## src/rtl/alu_ctrl_pkg.sv

```systemverilog
// Shared types and constants for the shared add/sub ALU controller.
// The FSM state encoding and the ALU select codes live here.
package alu_ctrl_pkg;

    typedef enum logic [1:0] {
        IDLE  = 2'd0,
        ISSUE = 2'd1,
        WAIT  = 2'd2,
        RESP  = 2'd3
    } state_t;

    localparam logic ALU_ADD = 1'b0;
    localparam logic ALU_SUB = 1'b1;
    localparam int   ALU_W   = 8;

endpackage

```

## src/rtl/rr_arbiter.sv

```systemverilog
// Combinational round-robin arbiter: the search starts at ptr and wraps.
// The grant is one-hot, or zero when no request is active.
module rr_arbiter #(
    parameter int NUM_REQ = 2,
    parameter int ID_W    = 1
) (
    input  logic [NUM_REQ-1:0] req,
    input  logic [ID_W-1:0]    ptr,
    output logic [NUM_REQ-1:0] grant,
    output logic [ID_W-1:0]    idx
);

    int   cand;
    logic found;

    always_comb begin
        grant = '0;
        idx   = '0;
        found = 1'b0;
        cand  = 0;
        for (int k = 0; k < NUM_REQ; k++) begin
            cand = int'(ptr) + k;
            if (cand >= NUM_REQ) begin
                cand = cand - NUM_REQ;
            end
            if (!found && req[cand]) begin
                found       = 1'b1;
                grant[cand] = 1'b1;
                idx         = ID_W'(cand);
            end
        end
    end

endmodule

```

## src/rtl/alu_share_ctrl.sv

```systemverilog
// Shares one registered add/sub ALU between NUM_REQ requesters: round-robin
// grant, operand issue, wait for the ALU's one-cycle latency, tagged response.
//
// state | meaning
// IDLE  | ready to grant; req_ready follows the arbiter winner
// ISSUE | alu_* stable, the ALU captures them at the end of this cycle
// WAIT  | alu_res valid, captured into rsp_res/rsp_zero
// RESP  | rsp_valid held with stable payload until rsp_ready
module alu_share_ctrl
    import alu_ctrl_pkg::*;
#(
    parameter int NUM_REQ = 2,
    parameter int ID_W    = 1,
    parameter int DATA_W  = ALU_W
) (
    input  logic                      clk,
    input  logic                      rst,
    input  logic [NUM_REQ-1:0]        req_valid,
    output logic [NUM_REQ-1:0]        req_ready,
    input  logic [NUM_REQ*DATA_W-1:0] req_opa,
    input  logic [NUM_REQ*DATA_W-1:0] req_opb,
    input  logic [NUM_REQ-1:0]        req_sel,
    output logic [DATA_W-1:0]         alu_opa,
    output logic [DATA_W-1:0]         alu_opb,
    output logic                      alu_sel,
    input  logic [DATA_W-1:0]         alu_res,
    output logic                      rsp_valid,
    input  logic                      rsp_ready,
    output logic [ID_W-1:0]           rsp_id,
    output logic [DATA_W-1:0]         rsp_res,
    output logic                      rsp_zero,
    output logic                      busy
);

    state_t               state;
    logic [ID_W-1:0]      ptr;
    logic [ID_W-1:0]      id_q;
    logic [NUM_REQ-1:0]   grant;
    logic [ID_W-1:0]      win_idx;
    logic [ID_W-1:0]      next_ptr;
    logic [DATA_W-1:0]    win_opa;
    logic [DATA_W-1:0]    win_opb;
    logic                 win_sel;
    logic                 accept;

    rr_arbiter #(
        .NUM_REQ (NUM_REQ),
        .ID_W    (ID_W)
    ) u_arb (
        .req   (req_valid),
        .ptr   (ptr),
        .grant (grant),
        .idx   (win_idx)
    );

    // Grant is a subset of req_valid, so ready never lands on an idle requester.
    assign req_ready = (state == IDLE && !rst) ? grant : '0;
    assign accept    = |(req_valid & req_ready);
    assign rsp_id    = id_q;

    always_comb begin
        win_opa = '0;
        win_opb = '0;
        for (int i = 0; i < NUM_REQ; i++) begin
            if (grant[i]) begin
                win_opa = req_opa[i*DATA_W +: DATA_W];
                win_opb = req_opb[i*DATA_W +: DATA_W];
            end
        end
        win_sel = |(grant & req_sel);
    end

    always_comb begin
        if (win_idx == ID_W'(NUM_REQ - 1)) begin
            next_ptr = '0;
        end else begin
            next_ptr = win_idx + ID_W'(1);
        end
    end

    always_ff @(posedge clk) begin
        if (rst) begin
            state     <= IDLE;
            ptr       <= '0;
            id_q      <= '0;
            alu_opa   <= '0;
            alu_opb   <= '0;
            alu_sel   <= ALU_ADD;
            rsp_valid <= 1'b0;
            rsp_res   <= '0;
            rsp_zero  <= 1'b0;
            busy      <= 1'b0;
        end else begin
            case (state)
                IDLE: begin
                    if (accept) begin
                        alu_opa <= win_opa;
                        alu_opb <= win_opb;
                        alu_sel <= win_sel ? ALU_SUB : ALU_ADD;
                        id_q    <= win_idx;
                        ptr     <= next_ptr;
                        busy    <= 1'b1;
                        state   <= ISSUE;
                    end
                end
                ISSUE: begin
                    state <= WAIT;
                end
                WAIT: begin
                    rsp_res   <= alu_res;
                    rsp_zero  <= (alu_res == '0);
                    rsp_valid <= 1'b1;
                    state     <= RESP;
                end
                RESP: begin
                    if (rsp_ready) begin
                        rsp_valid <= 1'b0;
                        busy      <= 1'b0;
                        state     <= IDLE;
                    end
                end
                default: begin
                    state <= IDLE;
                end
            endcase
        end
    end

endmodule

```

## config.mk

```make
export PLATFORM = asap7
export DESIGN_NAME = alu_share_ctrl
export DESIGN_NICKNAME = d
export VERILOG_FILES = /design/src/rtl/alu_ctrl_pkg.sv /design/src/rtl/rr_arbiter.sv /design/src/rtl/alu_share_ctrl.sv
export SDC_FILE = /design/constraint.sdc
export NUM_CORES = 1
export LEC_CHECK = 0
export BUFFER_PORTS_ARGS = -buffer_cell BUFx3_ASAP7_75t_R
export CAP_MARGIN = 5
export CORE_AREA = 0.5 0.5 8 10.1
export CORNER = TC
export CTS_CLUSTER_DIAMETER = 15
export DETAILED_ROUTE_END_ITERATION = 10
export DIE_AREA = 0 0 8.5 10.6
export HOLD_SLACK_MARGIN = 3.0
export PLACE_DENSITY_LB_ADDON = 0.12
export SETUP_SLACK_MARGIN = 15.0
export SYNTH_ARGS = -nofsm -noshare
export SYNTH_HDL_FRONTEND = slang
export SYNTH_SLANG_ARGS = --single-unit
export TNS_END_PERCENT = 100
```

## constraint.sdc

```tcl
# times in ps, capacitances in fF
create_clock -name clk -period 260 [get_ports clk]
set_input_delay 52 -clock clk [delete_from_list [all_inputs] [get_ports clk]]
set_output_delay 52 -clock clk [all_outputs]
set_load 0.5 [all_outputs]
```

## asap7_excerpts/config.mk

```make
# From asap7/config.mk (excerpt)
# The design's config.mk overrides what is set with ?=.
export DONT_USE_CELLS          = *x1p*_ASAP7* *xp*_ASAP7*
export DONT_USE_CELLS          += SDF* ICG*
export IO_PLACER_H             ?= M4
export IO_PLACER_V             ?= M5
export PLACE_DENSITY ?= 0.60
export MIN_ROUTING_LAYER       ?= M2
export MIN_CLK_ROUTING_LAYER   ?= M4
export MAX_ROUTING_LAYER       ?= M7
```

## asap7_excerpts/tech.lef

```lef
# From asap7/lef/asap7_tech_1x_201209.lef (excerpt)
LAYER M1
  TYPE ROUTING ;
  DIRECTION VERTICAL ;
  PITCH 0.036 ;
  WIDTH 0.018 ;
END M1
LAYER M2
  TYPE ROUTING ;
  DIRECTION HORIZONTAL ;
  WIDTH 0.018 ;
  PITCH 0.045 0.036 ;
END M2
LAYER M3
  TYPE ROUTING ;
  DIRECTION VERTICAL ;
  PITCH 0.036 ;
  WIDTH 0.018 ;
END M3
LAYER M4
  TYPE ROUTING ;
  DIRECTION HORIZONTAL ;
  PITCH 0.048 ;
  WIDTH 0.024 ;
END M4
LAYER M5
  TYPE ROUTING ;
  DIRECTION VERTICAL ;
  PITCH 0.048 ;
  WIDTH 0.024 ;
END M5
LAYER M6
  TYPE ROUTING ;
  DIRECTION HORIZONTAL ;
  PITCH 0.064 ;
  WIDTH 0.032 ;
END M6
LAYER M7
  TYPE ROUTING ;
  DIRECTION VERTICAL ;
  PITCH 0.064 ;
  WIDTH 0.032 ;
  TYPE ROUTING ;
  DIRECTION VERTICAL ;
END M7
# From asap7/lef/asap7sc7p5t_28_R_1x_220121a.lef (excerpt)
SITE asap7sc7p5t
  CLASS CORE ;
  SIZE 0.054 BY 0.270 ;
END asap7sc7p5t
```

## asap7_excerpts/setRC.tcl

```tcl
# From asap7/setRC.tcl (excerpt)
# Resistance in kohm and capacitance in fF, per um of wire. Final timing uses extracted values instead.
set_layer_rc -layer M2 -resistance 4.62311E-02 -capacitance 1.84542E-01
set_layer_rc -layer M3 -resistance 3.63251E-02 -capacitance 1.53955E-01
set_layer_rc -layer M4 -resistance 2.03083E-02 -capacitance 1.89434E-01
set_layer_rc -layer M5 -resistance 1.93005E-02 -capacitance 1.71593E-01
set_layer_rc -layer M6 -resistance 1.18619E-02 -capacitance 1.76146E-01
set_layer_rc -layer M7 -resistance 1.25311E-02 -capacitance 1.47030E-01
set_wire_rc -signal -resistance 3.23151E-02 -capacitance 1.73323E-01
set_wire_rc -clock -resistance 5.13971E-02 -capacitance 1.44549E-01
```

## asap7_excerpts/cells.lib

```liberty
/* Parts of the Liberty data used for synthesis and timing (excerpt, values as in the source).
   Cells: for some kinds of gate, the type with the most instances after synthesis (run 1). It also
   covers part of the worst setup path after synthesis (run 1). Delay tables are given for some arcs
   of that path. All files have the units and conditions of the first. Other cells, attributes and
   tables are omitted. */
/* asap7/lib/NLDM/asap7sc7p5t_AO_RVT_TT_nldm_211120.lib.gz */
library (asap7sc7p5t_AO_RVT_TT_nldm_211120) {
  delay_model : table_lookup;
  capacitive_load_unit (1,ff);
  leakage_power_unit : "1pW";
  time_unit : "1ps";
  voltage_unit : "1V";
  input_threshold_pct_fall : 50;
  input_threshold_pct_rise : 50;
  nom_temperature : 25;
  nom_voltage : 0.7;
  output_threshold_pct_fall : 50;
  output_threshold_pct_rise : 50;
  slew_lower_threshold_pct_fall : 10;
  slew_lower_threshold_pct_rise : 10;
  slew_upper_threshold_pct_fall : 90;
  slew_upper_threshold_pct_rise : 90;
  operating_conditions (PVT_0P7V_25C) {
    process : 1;
    temperature : 25;
    voltage : 0.7;
  }
  cell (AO32x1_ASAP7_75t_R) {
    area : 0.11664;
    leakage_power () {
      value : 118.948;
    }
    pin (Y) {
      direction : output;
      function : "(A1 * A2 * A3) + (B1 * B2)";
      max_capacitance : 46.08;
    }
    pin (A1) {
      direction : input;
      capacitance : 0.502399;
    }
    pin (A2) {
      direction : input;
      capacitance : 0.416872;
    }
    pin (A3) {
      direction : input;
      capacitance : 0.465327;
    }
    pin (B1) {
      direction : input;
      capacitance : 0.443051;
    }
    pin (B2) {
      direction : input;
      capacitance : 0.401133;
    }
  }
}
/* asap7/lib/NLDM/asap7sc7p5t_INVBUF_RVT_TT_nldm_220122.lib.gz */
library (asap7sc7p5t_INVBUF_RVT_TT_nldm_211120) {
  lu_table_template (delay_template_7x7_x1) {
    variable_1 : input_net_transition;
    variable_2 : total_output_net_capacitance;
  }
  cell (BUFx2_ASAP7_75t_R) {
    area : 0.0729;
    pin (Y) {
      direction : output;
      function : "A";
      max_capacitance : 92.16;
      timing () {
        related_pin : "A";
        timing_sense : positive_unate;
        timing_type : combinational;
        cell_rise (delay_template_7x7_x1) {
          index_1 ("5, 10, 20, 40, 80, 160, 320");
          index_2 ("1.44, 2.88, 5.76, 11.52, 23.04, 46.08, 92.16");
          values ( \
            "17.1391, 20.4947, 26.5415, 38.1179, 60.9729, 106.576, 197.685", \
            "18.9382, 22.2233, 28.3809, 39.8884, 62.7182, 108.327, 199.436", \
            "22.2077, 25.515, 31.5351, 43.0399, 65.9169, 111.526, 202.637", \
            "27.6291, 31.04, 37.1229, 48.6769, 71.4952, 117.088, 208.215", \
            "34.9755, 38.488, 44.615, 56.2311, 79.1033, 124.755, 215.846", \
            "44.65, 48.4698, 54.6971, 66.3408, 89.2373, 135.164, 226.117", \
            "56.8816, 61.3067, 67.9985, 79.7046, 102.412, 148.057, 239.265" \
          );
        }
      }
    }
    pin (A) {
      direction : input;
      capacitance : 0.534279;
    }
  }
  cell (INVx1_ASAP7_75t_R) {
    area : 0.04374;
    leakage_power () {
      value : 51.1588;
    }
    pin (Y) {
      direction : output;
      function : "!A";
      max_capacitance : 46.08;
    }
    pin (A) {
      direction : input;
      capacitance : 0.619928;
    }
  }
}
/* asap7/lib/NLDM/asap7sc7p5t_OA_RVT_TT_nldm_211120.lib.gz */
library (asap7sc7p5t_OA_RVT_TT_nldm_211120) {
  cell (OA211x2_ASAP7_75t_R) {
    area : 0.11664;
    leakage_power () {
      value : 158.446;
    }
    pin (Y) {
      direction : output;
      function : "(A1 * B * C) + (A2 * B * C)";
      max_capacitance : 92.16;
    }
    pin (A1) {
      direction : input;
      capacitance : 0.488092;
    }
    pin (A2) {
      direction : input;
      capacitance : 0.516908;
    }
    pin (B) {
      direction : input;
      capacitance : 0.393812;
    }
    pin (C) {
      direction : input;
      capacitance : 0.404454;
    }
  }
}
/* asap7/lib/NLDM/asap7sc7p5t_SEQ_RVT_TT_nldm_220123.lib */
library (asap7sc7p5t_SEQ_RVT_TT_nldm_220123) {
  lu_table_template (delay_template_7x7) {
    variable_1 : input_net_transition;
    variable_2 : total_output_net_capacitance;
  }
  cell (DFFHQNx1_ASAP7_75t_R) {
    area : 0.2916;
    leakage_power () {
      value : 229.737;
    }
    pin (QN) {
      direction : output;
      function : "IQN";
      max_capacitance : 46.08;
      timing () {
        related_pin : "CLK";
        timing_sense : non_unate;
        timing_type : rising_edge;
        cell_fall (delay_template_7x7) {
          index_1 ("5, 10, 20, 40, 80, 160, 320");
          index_2 ("0.72, 1.44, 2.88, 5.76, 11.52, 23.04, 46.08");
          values ( \
            "45.3965, 50.6291, 58.9449, 71.3712, 92.0028, 130.155, 205.035", \
            "47.1353, 52.3665, 60.6831, 73.1098, 93.7363, 131.906, 206.78", \
            "50.4067, 55.6394, 63.9543, 76.3841, 97.0178, 135.181, 210.049", \
            "56.0443, 61.2689, 69.5821, 82.014, 102.663, 140.816, 215.688", \
            "63.7522, 69.0054, 77.3232, 89.7627, 110.403, 148.556, 223.446", \
            "74.2208, 79.4393, 87.7537, 100.194, 120.85, 159.017, 233.905", \
            "88.24, 93.4425, 101.744, 114.199, 134.848, 173.039, 247.907" \
          );
        }
      }
    }
    pin (CLK) {
      direction : input;
      capacitance : 0.474736;
    }
    pin (D) {
      direction : input;
      capacitance : 0.558822;
    }
    ff (IQN,IQNN) {
      clocked_on : "CLK";
      next_state : "!D";
    }
  }
}
```

# Use of the excerpt's cells after synthesis (run 1)
# cell n area_um2
set synth_cells_by_type {}
lappend synth_cells_by_type {INVx1 34 1.487}
lappend synth_cells_by_type {DFFHQNx1 32 9.331}
lappend synth_cells_by_type {AO32x1 17 1.983}
lappend synth_cells_by_type {OA211x2 12 1.400}
lappend synth_cells_by_type {BUFx2 8 0.583}
lappend synth_cells_by_type {{other types (18)} 50 5.701}
lappend synth_cells_by_type {total 153 20.485}

# Worst setup path after synthesis (run 1), arc by arc
# OpenSTA, ideal clock, no wires.
dict set report synth_path_start {
  kind {register to register}
  launch_clk_at_ps 0.0
}
# cell arc edges in_slew_ps output_load_fF arc_delay_ps out_arrival_ps
set synth_path_arcs {}
lappend synth_path_arcs {DFFHQNx1 CLK->QN rise->fall 0.0 4.09 62.4 62.4}
lappend synth_path_arcs {OA211x2 B->Y fall->fall 42.6 1.01 47.5 109.9}
lappend synth_path_arcs {NOR2x1 B->Y fall->rise 14.1 3.51 22.2 132.1}
lappend synth_path_arcs {BUFx2 A->Y rise->rise 34.9 5.52 35.2 167.3}
lappend synth_path_arcs {AO22x2 A2->Y rise->rise 28.3 0.56 27.2 194.5}
dict set report synth_path_end {
  t_arrival_ps 194.5
  required_time_ps 241.3
  path_slack_ps 46.9
}

==> results of run 1 <==
sequential cells by signal (all words and copies together) (netlist names):
signal	cells
alu_opa	8
ptr	1
alu_opb	8
rsp_id	1
rsp_valid	1
busy	1
rsp_zero	1
alu_sel	1
state	2
rsp_res	8
power by group through the flow:
stage          registers (mW)  clock network (mW)  logic (mW)
5_1_grt                 0.183              0.0885       0.134
3_3_place_gp            0.189                   0       0.121
4_1_cts                 0.182              0.0838       0.128
3_5_place_dp            0.189                   0       0.120
2_1_floorplan           0.189                   0      0.0739
6_report                0.182              0.0812       0.126
worst max-delay path: cells and delay by family, from the launching register on:
family	cells	cell delay, ps
buffers and inverters	1	16
DFF	1	62
and+or+nand+nor	2	64
cell type report:
class	count	area share
flip-flops and latches	32	0.3099
multi-input cells	76	0.2954
repair buffers	87	0.2547
well taps	70	0.06780
inverters	35	0.05133
clock buffers	8	0.02082
kinds of logic (layout without fill, tap and decap cells):
kind of cell,after synthesis,count (layout)
buffers and inverters,45,130
DFF,32,32
AOI/OAI and AO/OA,62,62
and+or+nand+nor,14,14
metrics by stage:
stage	total power [mW]	std cells	utilization	instance area [µm²]	hold WS (ps)
after global placement	0.3098	296	0.4089	28.80	64.22
after CTS	0.3935	308	0.4275	30.11	9.437
final	0.3893	308	0.4275	30.11	11.17
after global routing	0.4048	308	0.4275	30.11	7.656
after floorplan	0.2628	153	-	20.48	46.71
after detailed placement	0.3094	296	0.4089	28.80	63.82
routing by layer:
| metal | wire length, µm | vias to the layer above |
|---|---|---|
| M1 | - | 718 |
| M2 | 190 | 880 |
| M3 | 215 | 111 |
| M6 | 0 | 0 |
| M7 | 0 | - |
| M4 | 41 | 43 |
| M5 | 32 | 0 |
worst max path at each step:
stage,to,slack (ps)
floorplan,alu_opa[0]$_SDFFE_PP0P_,47
CTS,req_ready[1],15
global placement,busy$_SDFFE_PP0P_,34
detailed placement,busy$_SDFFE_PP0P_,33
global route,req_ready[1],7
finish,req_ready[1],17
timing repair:
item,4_1_cts,5_1_grt
resized for setup,4,0
pin swaps,3,1
setup endpoints to repair,2,2
gates cloned,0,0
hold buffers,0,0
setup buffers,4,0
layout by cell type, fill, tap and decap left out:
master,count
BUFx6f,1
AO22x2,11
AO33x2,1
INVx1,34
AOI21x1,1
DFFHQNx1,32
AO32x1,17
NAND2x2,1
BUFx4f,1
OR2x2,2
AO22x1,6
NOR2x1,3
NAND2x1,2
INVx2,1
OR4x1,1
BUFx3,86
AND3x4,2
OR3x1,2
BUFx2,7
OA211x2,12
OR5x1,1
AO21x1,10
OA21x2,3
OAI21x1,1
==> impl_metrics.env, run 1 <==
export IMPL_num_vias=1752
export IMPL_cts_buffers=5
export IMPL_ys_types=23
export IMPL_avgSynthCellArea_um2=0.1339
export IMPL_clock_sinks=32
export IMPL_layout_drive_gt1_share=0.5378
export IMPL_busiest_layer="M3"
export IMPL_cts_buffer_depth=2
export IMPL_placement_rows=35
export IMPL_grt_util_all_layers=0.06868
export IMPL_io_pins=78
export IMPL_drt_antenna_violating_nets=0
export IMPL_cpPeakStageDelay_ps=62
export IMPL_synthFlopType="DFFHQNx1"
export IMPL_worst_pin_slew_ps=105.0
export IMPL_cts_tree="built"
export IMPL_p_sw_frac=0.2735
export IMPL_grt_max_degree=20
export IMPL_syn_cell_area_um2=20.49
export IMPL_yosys_warnings=1
export IMPL_crit_fanout=4
export IMPL_grtUsagem2=0.1379
export IMPL_drtPass1Iterations=3
export IMPL_start_util=0.2909
export IMPL_m3_usage=0.1418
export IMPL_start_kind="flop"
export IMPL_timing_setup_tns_ps=0
export IMPL_path_cells="AND3x4 -> AND3x4 -> BUFx6f"
export IMPL_wl_per_cell_um=1.555
export IMPL_worstPathRequired_ps=208
export IMPL_vias_per_cell=5.688
export IMPL_grt_pass1_vias=1836
export IMPL_r2r_start="state[1]$_SDFFE_PP0P_"
export IMPL_hold_viol=0
export IMPL_nNetsFinal=284
export IMPL_synth_compound_area_frac=0.3580
export IMPL_worstSetupPathType="flop to output port"
export IMPL_max_cap_violations=0
export IMPL_holdPathStages=2
export IMPL_fin_crit_ps=243.5
export IMPL_synth_top_cells_by_count="INVx1, DFFHQNx1, AO32x1"
export IMPL_ys_async_sr_fraction=0
export IMPL_p_switching_uw=106.5
export IMPL_outcome="finished, final reports clean"
export IMPL_max_freq_ghz=4.107
export IMPL_synthAdderAreaFrac=0
export IMPL_synth_comb_area_leader="compound AO/OA/AOI/OAI gates"
export IMPL_drv_slew=0
export IMPL_synthCells=153
export IMPL_setup_viol=0
export IMPL_power_frac_seq=0.467
export IMPL_overflow=0
export IMPL_grt_pass1_wl_um=760
export IMPL_end_kind="output port"
export IMPL_io_buffers=77
export IMPL_reg2reg_to="alu_opb[4]$_SDFFE_PP0P_"
export IMPL_finalCritPeriodShare=0.9364
export IMPL_synth_most_common_cell="INVx1"
export IMPL_multi_input_area_um2=8.894
export IMPL_seq_area_um2=9.331
export IMPL_pre_cts_ws_ps=33.03
export IMPL_p_int_uw=282.8
export IMPL_drc_errors=0
export IMPL_die_y_um=10.60
export IMPL_hold_class="primary input to flop"
export IMPL_min_to="rsp_valid$_SDFFE_PP0P_"
export IMPL_worst_clock_skew_ps=3.822
export IMPL_comb_power_share=0.324
export IMPL_ys_top_cells_by_area="DFFHQNx1, AO32x1, AO22x2"
export IMPL_core_area_um2=70.42
export IMPL_critPathSlowestCell="DFFHQNx1"
export IMPL_crit_top_cell="AND3x4"
export IMPL_p_leak_nw=27.87
export IMPL_synth_seq_cells=32
export IMPL_synth_xor_area_frac=0
export IMPL_worst_slack_ps=16.53
export IMPL_yosys_area_share_simple=0.06263
export IMPL_seq_area_frac_synth=0.4555
export IMPL_dieWidth_um=8.500
export IMPL_drt_wl_total_um=479
export IMPL_netlist_area_leader_share=0.4555
export IMPL_dp_hpwl_um=357.2
export IMPL_clk_latency_ps=50
export IMPL_rrSetupSlack_ps=28
export IMPL_power_frac_clock=0.209
export IMPL_antennaDiodeCount=0
export IMPL_slew_limit_headroom=0.6717
export IMPL_drtIter0Drc=29
export IMPL_cts_root_buffer="BUFx2"
export IMPL_path_clk_slew_ps=29
export IMPL_worstPathArrival_ps=191
export IMPL_rr_worst_depth=4
export IMPL_dieArea_um2=90.10
export IMPL_place_congestion=0.5272
export IMPL_p_per_area_nw_per_um2=12930
export IMPL_cts_max_level=2
export IMPL_peakVddDrop_uv=2147
export IMPL_crit_start="state[0]$_SDFFE_PP0P_"
export IMPL_hp_start="rst"
export IMPL_m4_usage=0.02679
export IMPL_rsz0062_at_grt="true"
export IMPL_synth_top_cell_by_area="DFFHQNx1"
export IMPL_nFillCells=373
export IMPL_syn_num_nets=200
export IMPL_synthToLayoutAreaGrowth_pct=46.97
Note: power is estimated with default switching activity, not from simulation.
==> inputs of run 2 (changes only) <==
--- a/config.mk
+++ b/config.mk
@@ -7,11 +7,11 @@
 export LEC_CHECK = 0
 export BUFFER_PORTS_ARGS = -buffer_cell BUFx3_ASAP7_75t_R
 export CAP_MARGIN = 5
-export CORE_AREA = 0.5 0.5 8 10.1
+export CORE_AREA = 1 1 8.5 10.6
 export CORNER = TC
 export CTS_CLUSTER_DIAMETER = 15
 export DETAILED_ROUTE_END_ITERATION = 10
-export DIE_AREA = 0 0 8.5 10.6
+export DIE_AREA = 0 0 9.5 11.6
 export HOLD_SLACK_MARGIN = 3.0
 export PLACE_DENSITY_LB_ADDON = 0.12
 export SETUP_SLACK_MARGIN = 15.0
==> run 2 against run 1 <==
- non-clock buffer count unchanged
- setup slack lost 3.7 ps
- die area rose by 22%
- global-route usage decreased by 0.55 points
- register-to-register slack lost 2 ps
- count of clock-buffer cells in the layout did not move
- sequential share of layout area decreased by 0.27 points
- first-iteration DRC count shrank 14%
==> impl_metrics.env, run 2 (synthesis results as in run 1) <==
export IMPL_antennaDiodeCount=0
export IMPL_layout_commonest_cell="BUFx3"
export IMPL_layout_drive_gt1_share=0.5378
export IMPL_rrSetupSlack_ps=26
export IMPL_clock_sinks=32
export IMPL_cts_buffer_depth=2
export IMPL_dieArea_um2=110.2
export IMPL_r2r_start="state[1]$_SDFFE_PP0P_"
export IMPL_nFillCells=374
export IMPL_grt_util_all_layers=0.06313
export IMPL_max_freq_ghz=4.045
export IMPL_nNetsFinal=284
export IMPL_crit_top_cell="AND3x4"
export IMPL_place_congestion=0.5292
export IMPL_final_cell_mix="BUFx3, INVx1, DFFHQNx1, AO32x1, OA211x2"
export IMPL_worstPathRequired_ps=208
export IMPL_fin_util=0.4313
export IMPL_cts_root_buffer="BUFx2"
export IMPL_max_cap_violations=0
export IMPL_drtIter0Drc=25
export IMPL_synthToLayoutAreaGrowth_pct=48.26
export IMPL_finalCritPeriodShare=0.9508
export IMPL_setup_viol=0
export IMPL_p_leak_nw=28.34
export IMPL_crit_start="state[0]$_SDFFE_PP0P_"
export IMPL_start_util=0.2909
export IMPL_end_kind="output port"
export IMPL_grt_pass1_vias=1862
export IMPL_holdBufCountCts=0
export IMPL_top_regs="alu_opa: 8 flops, alu_opb: 8 flops, rsp_res: 8 flops"
export IMPL_fin_crit_ps=247.2
export IMPL_grt_max_degree=20
export IMPL_drc_errors=0
export IMPL_drt_wl_total_um=544
export IMPL_die_y_um=11.60
export IMPL_cts_buffers=5
export IMPL_drv_slew=0
export IMPL_multi_input_area_um2=8.894
export IMPL_dp_hpwl_um=402.5
export IMPL_vias_per_cell=5.682
export IMPL_clk_latency_ps=51
export IMPL_instances_no_fill=308
export IMPL_start_kind="flop"
export IMPL_peakVddDrop_uv=2686
export IMPL_rr_worst_depth=4
export IMPL_critPathSlowestCell="DFFHQNx1"
export IMPL_wl_per_cell_um=1.766
export IMPL_holdPathStages=2
export IMPL_cts_tree="built"
export IMPL_path_cells="AND3x4 -> AND3x4 -> BUFx6f"
export IMPL_hold_viol=0
export IMPL_crit_fanout=4
export IMPL_overflow=0
export IMPL_worstPathArrival_ps=195
export IMPL_core_area_um2=70.42
export IMPL_worst_clock_skew_ps=4.061
export IMPL_rsz0062_at_grt="true"
export IMPL_drt_antenna_violating_nets=0
export IMPL_reg2reg_to="alu_opa[0]$_SDFFE_PP0P_"
export IMPL_seq_area_um2=9.331
export IMPL_path_clk_slew_ps=30
export IMPL_hold_ws_ps=10.41
export IMPL_timing_setup_tns_ps=0
export IMPL_worst_pin_slew_ps=106.9
export IMPL_dp_cells=296
export IMPL_p_per_area_nw_per_um2=13750
export IMPL_placement_rows=35
export IMPL_slew_limit_headroom=0.6658
export IMPL_grt_pass1_wl_um=871
export IMPL_cts_max_level=2
export IMPL_io_pins=78
export IMPL_hold_class="primary input to flop"
export IMPL_num_vias=1750
export IMPL_endpoint="req_ready[1]"
export IMPL_io_buffers=77
export IMPL_cpPeakStageDelay_ps=61
export IMPL_outcome="finished, final reports clean"
export IMPL_drtPass1Iterations=4
export IMPL_worstSetupPathType="flop to output port"
export IMPL_dieWidth_um=9.500
run 2: cell types whose count changed in the layout (fill, tap and decap cells not counted):
cell | previous run | this run
BUFx2 | 7 | 5
BUFx10 | 0 | 2
run 2: layer usage:
layer	GRT usage	vias to the layer above	wire length, µm
M5	0.02689	0	27
M3	0.1255	108	261
M6	0	0	0
M7	0	-	0
M2	0.1242	882	201
M4	0.03272	42	54
M1	-	718	-
run 2: through the flow:
| step | power [mW] | area [µm²] | worst slack (ps) |
|---|---|---|---|
| global placement | 0.3105 | 28.80 | 35.61 |
| CTS | 0.4216 | 30.37 | 10.06 |
| detailed placement | 0.3102 | 28.80 | 33.00 |
| floorplan | 0.2628 | 20.48 | 46.85 |
| finish | 0.4177 | 30.37 | 12.80 |
| global route | 0.4333 | 30.37 | 5.384 |
run 2: repair_timing:
item	in CTS	in global routing
pin swaps	3	2
setup buffers	4	0
endpoints found under the setup margin	2	2
gates resized for setup	4	0
run 2: worst min path at each step:
stage / from / slack, ps / to
after global placement: alu_opb[0]$_SDFFE_PP0P_ / 64 / alu_opb[0]$_SDFFE_PP0P_
final: rst / 10 / rsp_valid$_SDFFE_PP0P_
after global routing: rst / 8 / rsp_valid$_SDFFE_PP0P_
after CTS: rst / 10 / rsp_valid$_SDFFE_PP0P_
after floorplan: rst / 47 / rsp_valid$_SDFFE_PP0P_
after detailed placement: alu_opb[0]$_SDFFE_PP0P_ / 64 / alu_opb[0]$_SDFFE_PP0P_
run 2: report_power, final:
part	total (mW)	switching (mW)	leakage (nW)	internal (mW)
Clock	0.109	0.0503	1.09	0.0585
Combinational	0.127	0.0536	20.1	0.0736
Sequential	0.182	0.00656	7.16	0.175
run 2: worst max-delay path, delay by kind of cell, from the launching register on:
| family | cells | cell delay, ps |
|---|---|---|
| buffers and inverters | 1 | 16 |
| flip-flops | 1 | 61 |
| AND/OR/NAND/NOR | 2 | 66 |
run 2: cell type report:
type                            count  area share
Inverter                           35     0.05089
Clock buffer                        8     0.02928
Tap cell                           70     0.06721
Multi-Input combinational cell     76      0.2928
Sequential cell                    32      0.3072
Timing Repair Buffer               87      0.2525
==> inputs of run 3 (changes only) <==
--- a/config.mk
+++ b/config.mk
@@ -7,11 +7,13 @@
 export LEC_CHECK = 0
 export BUFFER_PORTS_ARGS = -buffer_cell BUFx3_ASAP7_75t_R
 export CAP_MARGIN = 5
-export CORE_AREA = 1 1 8.5 10.6
+export CELL_PAD_IN_SITES_DETAIL_PLACEMENT = 1
+export CELL_PAD_IN_SITES_GLOBAL_PLACEMENT = 2
+export CORE_AREA = 1 1 8.8 10.9
 export CORNER = TC
 export CTS_CLUSTER_DIAMETER = 15
 export DETAILED_ROUTE_END_ITERATION = 10
-export DIE_AREA = 0 0 9.5 11.6
+export DIE_AREA = 0 0 9.8 11.9
 export HOLD_SLACK_MARGIN = 3.0
 export PLACE_DENSITY_LB_ADDON = 0.12
 export SETUP_SLACK_MARGIN = 15.0
==> constraint.sdc (replaced) <==
# times in ps, capacitances in fF
create_clock -name clk -period 240 [get_ports clk]
set_input_delay 48 -clock clk [delete_from_list [all_inputs] [get_ports clk]]
set_output_delay 48 -clock clk [all_outputs]
set_load 0.5 [all_outputs]
==> run 3 against run 2 <==
- the run now ends with negative setup slack unresolved
- largest power group unchanged
- first-iteration DRC count grew 28%
- clock skew down 0.11 ps
- largest cell class unchanged
- clock power shrank 15%
- highest routed layer unchanged
- combinational power rose by 6%
==> impl_metrics.env, run 3 (synthesis results as in run 1) <==
export IMPL_cts_max_level=2
export IMPL_synthToLayoutAreaGrowth_pct=46.55
export IMPL_hold_ws_ps=7.474
export IMPL_power_uw=425.1
export IMPL_peakVddDrop_uv=2730
export IMPL_multi_input_area_um2=8.952
export IMPL_path_cells="AND3x4 -> AND3x4 -> BUFx6f"
export IMPL_layout_commonest_cell="BUFx3"
export IMPL_path_clk_slew_ps=31
export IMPL_worst_slack_ps=-14.61
export IMPL_p_per_area_nw_per_um2=14160
export IMPL_hold_class="primary input to flop"
export IMPL_outcome="finished, violations left"
export IMPL_seq_area_um2=9.331
export IMPL_crit_start="state[1]$_SDFFE_PP0P_"
export IMPL_grt_util_all_layers=0.06013
export IMPL_worstPathRequired_ps=192
export IMPL_dieArea_um2=116.6
export IMPL_drtIter0Drc=32
export IMPL_dp_hpwl_um=436.8
export IMPL_comb_power_share=0.317
export IMPL_antennaDiodeCount=0
export IMPL_placement_rows=36
export IMPL_crit_fanout=5
export IMPL_drt_wl_total_um=553
export IMPL_hold_viol=0
export IMPL_p_leak_nw=27.60
export IMPL_overflow=0
export IMPL_clk_latency_ps=51
export IMPL_die_y_um=11.90
export IMPL_critPathSlowestCell="DFFHQNx1"
export IMPL_io_buffers=77
export IMPL_clock_sinks=32
export IMPL_grt_pass1_wl_um=889
export IMPL_grt_max_degree=21
export IMPL_place_congestion=0.5369
export IMPL_slew_limit_headroom=0.7677
export IMPL_crit_top_cell="AND3x4"
export IMPL_start_kind="flop"
export IMPL_dr_wl_m3_um=235
export IMPL_violations="negative setup slack"
export IMPL_max_freq_ghz=3.928
export IMPL_worst_pin_slew_ps=74.34
export IMPL_nNetsFinal=281
export IMPL_m4_length_um=34
export IMPL_holdPathStages=2
export IMPL_vias_per_cell=5.782
export IMPL_core_area_um2=75.06
export IMPL_drt_m2_wl_um=230
export IMPL_final_cell_mix="BUFx3, INVx1, DFFHQNx1, AO32x1, OA211x2"
export IMPL_cts_tree="built"
export IMPL_num_vias=1775
export IMPL_cpPeakStageDelay_ps=71
export IMPL_end_kind="output port"
export IMPL_top_regs="alu_opa: 8 flops, alu_opb: 8 flops, rsp_res: 8 flops"
export IMPL_setup_viol=2
export IMPL_worst_clock_skew_ps=3.946
export IMPL_rsz0062_at_grt="true"
export IMPL_rr_worst_depth=3
export IMPL_hp_start="rst"
export IMPL_p_int_uw=305.1
export IMPL_cts_buffer_depth=2
export IMPL_r2r_start="state[1]$_SDFFE_PP0P_"
export IMPL_fin_crit_ps=254.6
export IMPL_cts_root_buffer="BUFx2"
export IMPL_p_sw_frac=0.2822
export IMPL_drt_antenna_violating_nets=0
export IMPL_cts_buffers=5
export IMPL_worstPathArrival_ps=207
export IMPL_layout_drive_gt1_share=0.5404
export IMPL_drc_errors=0
export IMPL_power_frac_clock=0.218
export IMPL_wl_per_cell_um=1.801
export IMPL_worstSetupPathType="flop to output port"
export IMPL_drv_slew=0
export IMPL_grt_pass1_vias=1867
export IMPL_max_cap_violations=0
export IMPL_start_util=0.2729
export IMPL_finalCritPeriodShare=1.061
export IMPL_p_switching_uw=120.0
export IMPL_power_frac_seq=0.465
export IMPL_dieWidth_um=9.800
export IMPL_nFillCells=497
export IMPL_drtPass1Iterations=2
export IMPL_io_pins=78
-- run 3: changes by cell type in the layout (fill, tap and decap cells not counted) --
cell | before | now
INVx2 | 1 | 2
BUFx3 | 86 | 83
BUFx4f | 1 | 2
BUFx10 | 2 | 0
NOR2x1 | 3 | 2
INVx1 | 34 | 33
INVx3 | 0 | 1
NOR2x2 | 0 | 1
-- run 3: routing by layer --
metal,share of wire,vias up,global-route usage
M4,0.061,45,0.02136
M7,0,-,0
M6,0,0,0
M5,0.092,0,0.03355
M3,0.42,99,0.1117
M1,-,712,-
M2,0.42,919,0.1298
-- run 3: through the flow --
stage / cells / TNS (ps) / utilization / setup slack [ps] / area, µm²
floorplan: 153 / 0 / - / 26.85 / 20.48
global placement: 298 / 0 / 0.3844 / 19.48 / 28.85
detailed placement: 298 / 0 / 0.3844 / 14.44 / 28.85
CTS: 307 / -30.97 / 0.4000 / -18.30 / 30.02
global route: 307 / -42.59 / 0.4000 / -23.62 / 30.02
finish: 307 / -22.55 / 0.4000 / -14.61 / 30.02
-- run 3: what timing repair did --
| action | in CTS | in global routing |
|---|---|---|
| gates resized for setup | 6 | 0 |
| cloned | 0 | 0 |
| pin swaps | 2 | 1 |
| hold buffers | 0 | 0 |
| setup buffers | 1 | 0 |
| hold endpoints to repair | 0 | 0 |
| setup endpoints to repair | 18 | 2 |
-- run 3: power by group through the flow --
| stage | clock network, mW | logic [mW] | registers [mW] |
|---|---|---|---|
| 2_1_floorplan | 0 | 0.0801 | 0.205 |
| 3_3_place_gp | 0 | 0.131 | 0.205 |
| 3_5_place_dp | 0 | 0.132 | 0.204 |
| 4_1_cts | 0.0947 | 0.137 | 0.198 |
| 5_1_grt | 0.100 | 0.143 | 0.199 |
| 6_report | 0.0928 | 0.135 | 0.198 |
-- run 3: critical path: cells and delay by family, from the launching register on --
| family | cells | cell delay [ps] |
|---|---|---|
| buffers and inverters | 1 | 16 |
| flip-flops | 1 | 71 |
| AND/OR/NAND/NOR | 2 | 68 |
-- run 3: final timing paths --
check	to	slack, ps
hold reg to reg	alu_opb[0]$_SDFFE_PP0P_	63
hold / removal	rsp_valid$_SDFFE_PP0P_	7
setup reg to reg	alu_opa[3]$_SDFFE_PP0P_	30
setup / recovery	req_ready[1]	-15
-- run 3: area by class of cell --
type                       count  share of cell area
clock inverter                 1            0.002428
inverter                      35             0.05197
multi-input combinational     76              0.2982
sequential                    32              0.3108
tap                           72             0.06994
clock buffer                   7             0.01991
timing repair buffer          84              0.2467
